### src/rtl/legv8_pkg.sv
// Shared LEGv8 fetch definitions: default widths, PC increment and the queue entry layout.
package legv8_pkg;

    localparam int INSTR_W_DEFAULT = 32;
    localparam int ADDR_W_DEFAULT  = 32;
    localparam int PC_STEP         = 4;

    typedef struct packed {
        logic [INSTR_W_DEFAULT-1:0] instr;
        logic [ADDR_W_DEFAULT-1:0]  pc;
    } fetch_entry_t;

endpackage

### src/rtl/fetch_fifo.sv
// DEPTH-entry circular buffer with push/pop/clear, a registered head word and an occupancy count.
module fetch_fifo #(
    parameter int DEPTH = 4,
    parameter int WIDTH = 64
) (
    input  logic                     clk,
    input  logic                     reset,
    input  logic                     push,
    input  logic [WIDTH-1:0]         din,
    input  logic                     pop,
    input  logic                     clear,
    output logic                     head_valid,
    output logic [WIDTH-1:0]         head_data,
    output logic [$clog2(DEPTH):0]   count
);

    localparam int PW = $clog2(DEPTH);
    localparam int CW = PW + 1;

    logic [WIDTH-1:0] mem [DEPTH];
    logic [PW-1:0]    wr_ptr_reg, wr_ptr_next;
    logic [PW-1:0]    rd_ptr_reg, rd_ptr_next;
    logic [CW-1:0]    count_reg, count_next, remain;
    logic [WIDTH-1:0] head_reg, head_next;
    logic             pop_ok;

    assign pop_ok     = pop & (count_reg != '0);
    assign head_valid = (count_reg != '0);
    assign head_data  = head_reg;
    assign count      = count_reg;

    // The head register always mirrors the entry at rd_ptr; when the queue would
    // otherwise be empty the incoming word bypasses storage straight into it.
    always_comb begin
        wr_ptr_next = wr_ptr_reg + (push ? PW'(1) : PW'(0));
        rd_ptr_next = rd_ptr_reg + (pop_ok ? PW'(1) : PW'(0));
        remain      = count_reg - (pop_ok ? CW'(1) : CW'(0));
        count_next  = remain + (push ? CW'(1) : CW'(0));
        head_next   = head_reg;
        if (remain == '0) begin
            if (push) begin
                head_next = din;
            end
        end else begin
            head_next = mem[rd_ptr_next];
        end
    end

    always_ff @(posedge clk) begin
        if (push) begin
            mem[wr_ptr_reg] <= din;
        end
    end

    always_ff @(posedge clk or negedge reset) begin
        if (!reset) begin
            wr_ptr_reg <= '0;
            rd_ptr_reg <= '0;
            count_reg  <= '0;
            head_reg   <= '0;
        end else if (clear) begin
            wr_ptr_reg <= '0;
            rd_ptr_reg <= '0;
            count_reg  <= '0;
            head_reg   <= '0;
        end else begin
            wr_ptr_reg <= wr_ptr_next;
            rd_ptr_reg <= rd_ptr_next;
            count_reg  <= count_next;
            head_reg   <= head_next;
        end
    end

endmodule

### src/rtl/legv8_fetch_queue.sv
// LEGv8 fetch front end: PC, credit-based fetch issue, response squash and redirect.
// Optional performance counters are enabled with the FETCH_PERF_CNT_EN macro.
module legv8_fetch_queue
    import legv8_pkg::*;
#(
    parameter int                ADDR_W   = ADDR_W_DEFAULT,
    parameter int                INSTR_W  = INSTR_W_DEFAULT,
    parameter int                DEPTH    = 4,
    parameter logic [ADDR_W-1:0] RESET_PC = '0
) (
    input  logic                    clk,
    input  logic                    reset,
    output logic                    imem_req,
    output logic [ADDR_W-1:0]       imem_addr,
    input  logic [INSTR_W-1:0]      imem_rdata,
    input  logic                    redirect_valid,
    input  logic [ADDR_W-1:0]       redirect_target,
    output logic                    instr_valid,
    input  logic                    instr_ready,
    output logic [INSTR_W-1:0]      instr,
    output logic [ADDR_W-1:0]       instr_pc,
`ifdef FETCH_PERF_CNT_EN
    output logic [31:0]             stall_cycles,
    output logic [31:0]             flush_count,
`endif
    output logic [$clog2(DEPTH):0]  occupancy
);

    localparam int CW = $clog2(DEPTH) + 1;
    localparam int OW = CW + 1;

    logic [ADDR_W-1:0]         pc_reg;
    logic [ADDR_W-1:0]         inflight_pc_reg;
    logic                      run_reg;
    logic                      inflight_reg;
    logic                      pop, push, credit_ok;
    logic [OW-1:0]             need_w, limit_w;
    logic [INSTR_W+ADDR_W-1:0] fifo_head;
    logic                      unused_target_lsbs;

    assign unused_target_lsbs = ^redirect_target[1:0];

    assign pop  = instr_valid & instr_ready;
    // A response arriving in a redirect cycle belongs to the old stream and is dropped.
    assign push = inflight_reg & ~redirect_valid;

    // Reserve a slot for every outstanding fetch so the queue can never overflow.
    assign need_w    = OW'(occupancy) + OW'(inflight_reg);
    assign limit_w   = OW'(DEPTH) + OW'(pop);
    assign credit_ok = (need_w < limit_w);

    // run_reg keeps fetch quiet until the first edge after reset is released.
    assign imem_req  = run_reg & ~redirect_valid & credit_ok;
    assign imem_addr = pc_reg;

    always_ff @(posedge clk or negedge reset) begin
        if (!reset) begin
            pc_reg          <= RESET_PC;
            inflight_pc_reg <= '0;
            run_reg         <= 1'b0;
            inflight_reg    <= 1'b0;
        end else begin
            run_reg      <= 1'b1;
            inflight_reg <= imem_req;
            if (imem_req) begin
                inflight_pc_reg <= pc_reg;
            end
            if (redirect_valid) begin
                pc_reg <= {redirect_target[ADDR_W-1:2], 2'b00};
            end else if (imem_req) begin
                pc_reg <= pc_reg + ADDR_W'(PC_STEP);
            end
        end
    end

    fetch_fifo #(
        .DEPTH (DEPTH),
        .WIDTH (INSTR_W + ADDR_W)
    ) u_fifo (
        .clk        (clk),
        .reset      (reset),
        .push       (push),
        .din        ({imem_rdata, inflight_pc_reg}),
        .pop        (pop),
        .clear      (redirect_valid),
        .head_valid (instr_valid),
        .head_data  (fifo_head),
        .count      (occupancy)
    );

    assign instr    = fifo_head[ADDR_W +: INSTR_W];
    assign instr_pc = fifo_head[ADDR_W-1:0];

`ifdef FETCH_PERF_CNT_EN
    logic [31:0] stall_cycles_reg;
    logic [31:0] flush_count_reg;

    always_ff @(posedge clk or negedge reset) begin
        if (!reset) begin
            stall_cycles_reg <= '0;
            flush_count_reg  <= '0;
        end else begin
            if (run_reg && !redirect_valid && !imem_req && stall_cycles_reg != '1) begin
                stall_cycles_reg <= stall_cycles_reg + 32'd1;
            end
            if (redirect_valid && flush_count_reg != '1) begin
                flush_count_reg <= flush_count_reg + 32'd1;
            end
        end
    end

    assign stall_cycles = stall_cycles_reg;
    assign flush_count  = flush_count_reg;
`endif

endmodule

### config.mk
export PLATFORM = asap7
export DESIGN_NAME = legv8_fetch_queue
export DESIGN_NICKNAME = d
export VERILOG_FILES = /design/src/rtl/legv8_pkg.sv /design/src/rtl/fetch_fifo.sv /design/src/rtl/legv8_fetch_queue.sv
export SDC_FILE = /design/constraint.sdc
export NUM_CORES = 1
export LEC_CHECK = 0
export ABC_AREA = 1
export BUFFER_PORTS_ARGS = -buffer_cell BUFx2_ASAP7_75t_R
export CORE_MARGIN = 1.5
export CORE_UTILIZATION = 45
export CORNER = WC
export DETAILED_ROUTE_END_ITERATION = 6
export PLACE_DENSITY = 0.65
export SLEW_MARGIN = 20
export SYNTH_ARGS = -nofsm -noshare
export SYNTH_HDL_FRONTEND = slang
export SYNTH_HIERARCHICAL = 1
export SYNTH_MINIMUM_KEEP_SIZE = 0
export SYNTH_SLANG_ARGS = --single-unit
### constraint.sdc
# times in ps, capacitances in fF
create_clock -name clk -period 710 [get_ports clk]
set_input_delay 35.5 -clock clk [delete_from_list [all_inputs] [get_ports clk]]
set_output_delay 35.5 -clock clk [all_outputs]
set_load 3 [all_outputs]
==> metrics, run 1 <==
Layout area overhead 14.4%; fmax 1.57 GHz; core area 707 um^2; total wire length 6.74 mm; Slew @ Worst Pin 254 ps; clock power share 29.4%; post-route design area 368 um^2; Final Setup Violations 0; YS warnings 33; vias in the first global route 20600; commonest non-fill, non-tap cells in the layout INVx1 (458), BUFx2 (402), AO21x1 (354); Worst EP arrival 733 ps; # H-tree levels 1; XOR/XNOR Fraction of Synth Area 1.00%; Mapped Area 322 um^2; area post-placement 339 um^2; synthesized instance count 2523; post-synth cell types 31; logic gate share of total power 26.1%; width of the die 29.8 um; Adder-Cell Fraction of Synth Area 0%; CTS tree done; Die H 29.8 um; Num CTS Buffers 23; Worst EP required 805 ps; Setup Buffers After CTS 0; Max stage delay on crit path 126 ps; critical path type flip-flop to flip-flop; slowest CP cell DFFASRHQNx1; most common cell after layout, fill and taps aside INVx1; die area 885 um^2; final core utilization 52.1%; Crit. End Element flip-flop; Max VDD drop 2.45 mV; largest family of logic cells by synthesized area simple AND/OR/NAND/NOR gates; number of flip-flops under the largest register name 256; Mapped Avg Cell Area 0.128 um^2; min cycle time layout 639 ps; max cap viols 0; RSZ-0062 raised after global routing false; Setup TNS 0 ps; number of fill cells 3565; status finished, final reports clean; Hold Crit Class primary input to flip-flop; sequential area share after synthesis 38.8%; crit-path max FO 58; initial cell density of the core 45.5%; final hold slack 8.92 ps; Clock Latency Late Sink 133 ps; CTS sink count 389; gpl congestion 0.546; Power Density 3840 nW/um^2; sw frac 30.2%; clk slew on worst S/H paths 24 ps; part of the power in registers 44.5%; M2 wire length 2.66 mm; cell mode on critical path OAI21x1; IO Count 169; WL M4 493 um; DRC viols 0; CTS Root Cell BUFx8; dpl hpwl 4.27 mm; layout cell share with drive strength beyond 1 18.6%; All-Layer GR Usage 9.03%; ANT cells 0; register bit total from synthesis 389; Final Max Tran Viols 0; routed vias/inst 6.71; global-route wire length before repair 10.6 mm; DRT Pass-1 Iters 6; post-synthesis compound-gate area fraction 21.4%; top sig layer M5; Buffers on Ports 164; deepest clock path buffer count 3; CP Cell Sequence NAND3x1, AND2x4, OAI21x1, NOR2x1, BUFx5, OAI21x1, NAND3x1, AOI21x1, OAI21x1; simple-gate area share of the yosys netlist 27.9%; Hold Fails Final Rpt 0; post-layout net count 3032; Leak 3.93 uW; CP startpoint kind flip-flop; M3 Routed Length 3.46 mm; Psw 427 uW; antenna-violating nets left 0; Max Clock Skew 14.0 ps; DR vias 21600; # rows 98; largest net degree at the start of global routing 89; relative slew slack 20.7%; DRT iter0 DRCs 319; WL/cell 2.09 um; Internal 982 uW; total gr overflow 0; largest reg by FF count u_fifo/mem; fin crit share 90.0%
## per-stage QoR
step                      setup slack (ps)  std cells  power [uW]
after floorplan                        121       2664         931
after global placement                98.7       2945         978
after detailed placement              93.5       2947         983
after CTS                             80.0       3217        1410
after global routing                  50.0       3226        1460
final                                 71.1       3226        1410
## worst paths after layout
| path | start | end | slack (ps) | depth (start not counted) |
|---|---|---|---|---|
| max reg2reg | u_fifo/count[1] | u_fifo/head_data[39] | 71 | 9 |
| min reg2reg | u_fifo/mem[2][43] | u_fifo/mem[2][43] | 101 | 2 |
| max in group asynchronous | reset | u_fifo/head_data[63] | 614 | 5 |
| min in group asynchronous | reset | u_fifo/head_data[39] | 18 | 5 |
| max | u_fifo/count[1] | u_fifo/head_data[39] | 71 | 9 |
| min | redirect_target[29] | imem_addr[29] | 9 | 6 |
## critical path: cells and delay by family (launching register included)
kind,cells,cell delay (ps)
and+or+nand+nor,4,194
buffers and inverters,1,115
DFF,1,126
AOI/OAI and AO/OA,4,125
## what timing repair did
action                     in CTS  in global routing
hold buffers                  229                  1
setup endpoints to repair       0                  0
hold endpoints to repair      258                  1
## Yosys cell counts, drive strengths merged
cell,count,area [um^2]
TIELO,1,0.0437
OA21,3,0.306
INV,463,20.3
OR3,2,0.175
DFFHQN,256,74.6
AO21,355,31.1
OAI21,225,26.2
DFFASRHQN,133,50.4
NAND2,141,12.6
TIEHI,2,0.0875
OR5,1,0.117
NAND3,271,43.5
BUF,177,14.4
NOR3,3,0.481
NOR2,310,27.4
AND2,26,2.39
XOR2,20,3.22
AOI22,6,0.875
AND3,39,3.41
AOI21,89,10.4
## layer usage
layer	global-route usage (%)	vias to the layer above
M1	-	8679
M2	20.7	12000
M3	19.9	872
M4	1.69	126
M5	1.27	0
M6	0	0
M7	0	-
## logic make-up after synthesis
logic type	Yosys count
AO/OA/AOI/OAI	678
XOR/XNOR	20
buffers and inverters	640
flip-flops	389
other	3
AND/OR/NAND/NOR	793
## power by group through the flow
stage	combinational, uW	clock [uW]	sequential (uW)
2_1_floorplan	293	0	638
3_3_place_gp	337	0	641
3_5_place_dp	341	0	642
4_1_cts	368	418	629
5_1_grt	391	433	633
6_report	369	415	629
## layout make-up
cell class | count | area (um^2) | share of cell area, %
Timing Repair Buffer | 452 | 37.0 | 10.1
Tap cell | 246 | 7.17 | 1.95
Multi-Input combinational cell | 1491 | 162 | 44.0
Tie cell | 144 | 6.30 | 1.71
Sequential cell | 389 | 125 | 34.0
Clock inverter | 6 | 0.510 | 0.139
Inverter | 463 | 20.3 | 5.52
Clock buffer | 35 | 9.78 | 2.66
Power figures use the tool's default switching activity.
==> run 2: changes to the inputs <==
- ABC_AREA: 1 -> unset
- PLACE_DENSITY: 0.65 -> 0.66
==> run 2 against run 1 <==
Final cell count is 20% lower. Non-clock buffer count decreased by 44. Synthesized cell count fell by 21%. Clock power decreased by 11%. Power up 4.5%. Core utilization is 0.48 points higher. Combinational power up 15%. First-iteration DRC count up 54%. Global-route usage up 0.29 points. Via count is 9.4% lower. Critical path depth shrank 2. Critical path type is now flip-flop to output pin. Critical endpoint is now imem_req. Largest cell class unchanged.
==> metrics, run 2 <==
worst reg-to-reg path cell count 10 (+1); Hold Fails Final Rpt 0 (unchanged); YS warnings 33 (unchanged); antenna-violating nets left 0 (unchanged); Async SR Flop Fraction 34.2% (unchanged); sw frac 28.8% (-1.4 points); commonest non-fill, non-tap cells in the layout AO21x1 (467), BUFx2 (378), NOR2x1 (268); clk slew on worst S/H paths 24 ps (about the same); simple-gate area share of the yosys netlist 15.0% (-13 points); post-synth cell types 35 (+13%); width of the die 27.6 um (-7.1%); IO Count 169 (unchanged); Adder-Cell Fraction of Synth Area 0% (unchanged); global-route wire length before repair 9.45 mm (-11%); XOR/XNOR Fraction of Synth Area 0.235% (-0.77 points); DR vias 19600 (-9.4%); Mapped Area 273 um^2 (-15%); Worst Path Buf+Inv 4 (+3); Max VDD drop 2.26 mV (-7.8%); WL/cell 2.36 um (+13%); clock power share 25.0% (-4.4 points); gpl congestion 0.547 (+0.20%); slowest CP cell DFFASRHQNx1; relative slew slack 20.2% (-0.47 points); Leak 3.35 uW (-15%); Synth top cells by count AO21x1 (467), NOR2x1 (268), DFFHQNx1 (256); Main synth FF type DFFHQNx1; status finished, final reports clean; CTS Root Cell BUFx8; sequential area share after synthesis 45.8% (+7.0 points); PnR worst setup slack 35.0 ps (-36.1 ps); max cap viols 0 (unchanged); layout cell share with drive strength beyond 1 30.2% (+12 points); pre-CTS setup slack 89.0 ps (-4.46 ps); fin crit share 95.1% (+5.1 points); # H-tree levels 1 (unchanged); fmax 1.48 GHz (-5.3%); post-layout net count 2463 (-19%); Power Density 4710 nW/um^2 (+23%); Setup Buffers After CTS 0 (unchanged); DRT iter0 DRCs 492 (+54%); number of fill cells 2937 (-18%); Mapped Avg Cell Area 0.137 um^2 (+7.5%); Final Max Tran Viols 0 (unchanged); CTS tree done; number of flip-flops under the largest register name 256 (unchanged); largest net degree at the start of global routing 91 (+2.2%); Psw 426 uW (-0.22%); min cycle time layout 675 ps (+36.1 ps); # rows 90 (-8.2%); Slew @ Worst Pin 255 ps (+1.51 ps); most common cell after layout, fill and taps aside AO21x1; Num CTS Buffers 23 (unchanged); Worst EP arrival 639 ps (-94 ps); synthesized instance count 1990 (-21%); All-Layer GR Usage 9.32% (+0.29 points); part of the power in registers 46.3% (+1.8 points); crit-path max FO 36 (-38%); top-count cell post-synth AO21x1; routed vias/inst 7.56 (+13%); Buffers on Ports 164 (unchanged); deepest clock path buffer count 3 (unchanged); dpl hpwl 3.60 mm (-16%); Clock Latency Late Sink 131 ps (-2 ps); CP startpoint kind flip-flop; Worst EP required 675 ps (-130 ps); vias in the first global route 17900 (-13%); critical path type flip-flop to output pin; largest family of logic cells by synthesized area compound AO/OA/AOI/OAI gates; Max Clock Skew 12.6 ps (-1.41 ps); Hold Crit Class primary input to flip-flop; Critical Path Stages 7 (-2); post-synth top area cell DFFHQNx1; Crit. End Element output pin; register bit total from synthesis 389 (unchanged); CTS sink count 389 (unchanged); critical path's top delay family buffers and inverters; die area 764 um^2 (-14%); worst reg-to-reg setup slack 74 ps (+3 ps); logic gate share of total power 28.7% (+2.6 points); initial cell density of the core 45.7% (+0.21 points); core area 597 um^2 (-16%); worst hold stages 4 (-2); RSZ-0062 raised after global routing false; total wire length 6.12 mm (-9.2%); top cells by area, synth DFFHQNx1 (27%), DFFASRHQNx1 (18%), AO21x1 (15%), NOR2x1 (8.6%), OA21x2 (8.3%); DRC viols 0 (unchanged); largest reg by FF count u_fifo/mem; CP Cell Sequence INVx1, AND2x2, AO21x1, AO221x1, INVx4, BUFx6f, BUFx2; Max stage delay on crit path 122 ps (-4 ps); share of the synthesized area in the top cell type 27.3% (+4.2 points); hold_buf cts 196 (-14%); Layout area overhead 14.9%; Internal 1050 uW (+6.7%); post-synthesis compound-gate area fraction 31.7% (+10 points); ANT cells 0 (unchanged); Die H 27.6 um (-7.1%); Setup TNS 0 ps (unchanged); DRT Pass-1 Iters 4 (-2); Final Setup Violations 0 (unchanged); total gr overflow 0 (unchanged)
## run 2: power by group through the flow
stage / Sequential (uW) / Clock [uW] / Combinational (uW)
after floorplan: 687 / 0 / 341
after global placement: 695 / 0 / 396
after detailed placement: 697 / 0 / 400
after CTS: 684 / 375 / 422
after global routing: 689 / 390 / 445
final: 684 / 370 / 423
## run 2: final cells by class
class                   instances  area [um^2]  share of cell area (%)
clock buffers                  35         8.24                    2.63
well taps                     180         5.25                    1.67
inverters                     151         6.68                    2.13
repair buffers                408         32.8                    10.5
tie cells                     146         6.39                    2.04
multi-input cells            1276          128                    40.9
clock inverters                 6        0.889                   0.283
flip-flops and latches        389          125                    39.9
## run 2: per-layer routing
layer / wire [um] / GRT usage (%) / vias up
M1: - / - / 7466
M4: 569 / 1.89 / 110
M7: 0 / 0 / -
M6: 0 / 0 / 0
M5: 113 / 1.12 / 0
M3: 3010 / 19.4 / 1079
M2: 2430 / 22.7 / 10900
## run 2: cell families (layout without fill, tap and decap cells)
kind of cell           after synthesis  after routing
AO/OA/AOI/OAI                      815            815
buffers and inverters              322            600
XOR/XNOR                             4              4
flip-flops                         389            389
other                                3            146
AND/OR/NAND/NOR                    457            457
## run 2: per-stage QoR
stage / cell area [um^2] / util, % / std cells / total power (uW) / hold WS, ps
CTS: 311 / 52.1 / 2581 / 1480 / 0.0389
floorplan: 279 / - / 2133 / 1030 / 7.25
global placement: 288 / 48.2 / 2344 / 1090 / 74.3
finish: 314 / 52.5 / 2591 / 1480 / 4.96
detailed placement: 288 / 48.2 / 2344 / 1100 / 71.6
global route: 314 / 52.5 / 2591 / 1520 / 0.231
## run 2: worst register-to-register path: cells and delay by family (launching register included)
kind | cells | stage delay [ps]
buffers and inverters | 4 | 186
AND/OR/NAND/NOR | 3 | 151
AO/OA/AOI/OAI | 3 | 140
flip-flops | 1 | 117
## run 2: final timing paths
| path | to | startpoint |
|---|---|---|
| max | imem_req | u_fifo/count[1] |
| min | u_fifo/mem[2][50] | imem_rdata[18] |
| max reg2reg | u_fifo/head_data[55] | u_fifo/count[1] |
| min reg2reg | inflight_pc_reg[25] | inflight_pc_reg[25] |
| max in group asynchronous | u_fifo/head_data[49] | reset |
| min in group asynchronous | u_fifo/wr_ptr_reg[1] | reset |
==> run 3: changes to the inputs <==
- REMOVE_ABC_BUFFERS: unset -> 1
==> run 3 against run 2 <==
Worst setup slack worse by 7.3 ps. Flip-flop and latch count unchanged. Clock-buffer cell count down 1.
==> metrics, run 3 (synthesis results as in run 2) <==
DRT Pass-1 Iters 4 (unchanged); fmax 1.47 GHz (-1.1%); Setup TNS 0 ps (unchanged); Clock Latency Late Sink 138 ps (+7 ps); total wire length 6.30 mm (+2.9%); min cycle time layout 682 ps (+7.33 ps); DRC viols 0 (unchanged); Layout area overhead 15.2%; clk slew on worst S/H paths 25 ps (about the same); largest net degree at the start of global routing 77 (-15%); gpl congestion 0.555 (+1.5%); ANT cells 0 (unchanged); fin crit share 96.1% (+1.0 points); IO Count 169 (unchanged); Slew @ Worst Pin 237 ps (-18.3 ps); # rows 90 (unchanged); DRT iter0 DRCs 411 (-16%); deepest clock path buffer count 3 (unchanged); core area 597 um^2 (unchanged); Power Density 4800 nW/um^2 (+2.0%); Setup Buffers After CTS 0 (unchanged); global-route wire length before repair 9.60 mm (+1.6%); layout cell share with drive strength beyond 1 30.6% (+0.49 points); pre-CTS setup slack 53.7 ps (-35.3 ps); # H-tree levels 1 (unchanged); die area 764 um^2 (unchanged); post-route design area 315 um^2 (+0.29%); Buffers on Ports 164 (unchanged); vias in the first global route 18200 (+1.9%); Hold Crit Class primary input to flip-flop; antenna-violating nets left 0 (unchanged); number of fill cells 2980 (+1.5%); All-Layer GR Usage 9.58% (+0.26 points); largest reg by FF count u_fifo/mem; final core utilization 52.7% (+0.15 points); Max VDD drop 2.00 mV (-11%); crit-path max FO 72 (+100%); PnR worst setup slack 27.7 ps (-7.33 ps); RSZ-0062 raised after global routing false; Die H 27.6 um (unchanged); number of flip-flops under the largest register name 256 (unchanged); CTS Root Cell BUFx8; CTS sink count 389 (unchanged); critical path type flip-flop to flip-flop; width of the die 27.6 um (unchanged); Final Setup Violations 0 (unchanged); max cap viols 0 (unchanged); CTS tree done; CP startpoint kind flip-flop; total gr overflow 0 (unchanged); DR vias 19600 (+0.21%); status finished, final reports clean; Worst EP arrival 775 ps (+136 ps); routed vias/inst 7.53 (-0.44%); Num CTS Buffers 23 (unchanged); commonest non-fill, non-tap cells in the layout AO21x1 (467), BUFx2 (390), NOR2x1 (268); Leak 3.32 uW (-0.95%); post-layout net count 2479 (+0.65%); Max Clock Skew 14.8 ps (+2.21 ps); dpl hpwl 3.82 mm (+6.2%); initial cell density of the core 45.7% (unchanged); most common cell after layout, fill and taps aside AO21x1; Crit. End Element flip-flop; Final Max Tran Viols 0 (unchanged); Worst EP required 803 ps (+128 ps); area post-placement 289 um^2 (+0.55%); relative slew slack 25.9% (+5.7 points); Hold Fails Final Rpt 0 (unchanged); WL/cell 2.41 um (+2.2%)
[run 3: layout make-up]
type | count | area, um^2 | area share [%]
Timing Repair Buffer | 424 | 32.6 | 10.4
Inverter | 151 | 6.69 | 2.13
Tap cell | 180 | 5.25 | 1.67
Tie cell | 146 | 6.39 | 2.03
Multi-Input combinational cell | 1276 | 128 | 40.8
Clock buffer | 34 | 9.23 | 2.93
Clock inverter | 8 | 0.962 | 0.306
Sequential cell | 389 | 125 | 39.7
[run 3: routing by layer]
metal / wire length, um / vias up / GRT usage [%]
M1: - / 7499 / -
M2: 2370 / 10900 / 21.9
M3: 3230 / 1090 / 21.1
M4: 533 / 168 / 1.66
M5: 164 / 0 / 1.56
M6: 0 / 0 / 0
M7: 0 / - / 0
[run 3: power by group]
| part | switching (uW) | internal [uW] | leakage, uW |
|---|---|---|---|
| Clock | 183 | 220 | 0.211 |
| Sequential | 63.7 | 619 | 1.13 |
| Combinational | 183 | 239 | 1.98 |
| Total | 430 | 1080 | 3.32 |
[run 3: worst max-delay path, stage by stage (launching register included)]
cell         delay (ps)
DFFASRHQNx1         107
AND3x2               62
INVx3                21
NAND2x1              36
INVx1                51
INVx1                52
OA31x2               81
NOR2x1               40
BUFx6f               73
AO21x1               57
AOI221x1             24
[run 3: repair_timing]
item / CTS / global route
hold buffers: 201 / 4
hold endpoints to repair: 262 / 4
endpoints found under the setup margin: 0 / 1
[run 3: final timing paths]
| check | slack (ps) | end | cells past startpoint | startpoint |
|---|---|---|---|---|
| hold reg to reg | 93 | inflight_pc_reg[25] | 1 | inflight_pc_reg[25] |
| setup reg to reg | 28 | u_fifo/head_data[61] | 10 | u_fifo/count[2] |
| setup / recovery | 28 | u_fifo/head_data[61] | 10 | u_fifo/count[2] |
| min in group asynchronous | 18 | inflight_pc_reg[15] | 5 | reset |
| hold / removal | 6 | imem_addr[7] | 5 | redirect_target[7] |
| max in group asynchronous | 626 | inflight_pc_reg[12] | 5 | reset |
[run 3: per-stage QoR]
stage / total power (uW) / hold slack (ps) / cells
2_1_floorplan: 1030 / 7.25 / 1962
5_1_grt: 1560 / 0.967 / 2608
3_5_place_dp: 1100 / 72.6 / 2361
4_1_cts: 1510 / 0.140 / 2604
3_3_place_gp: 1090 / 73.6 / 2359
6_report: 1510 / 6.49 / 2608
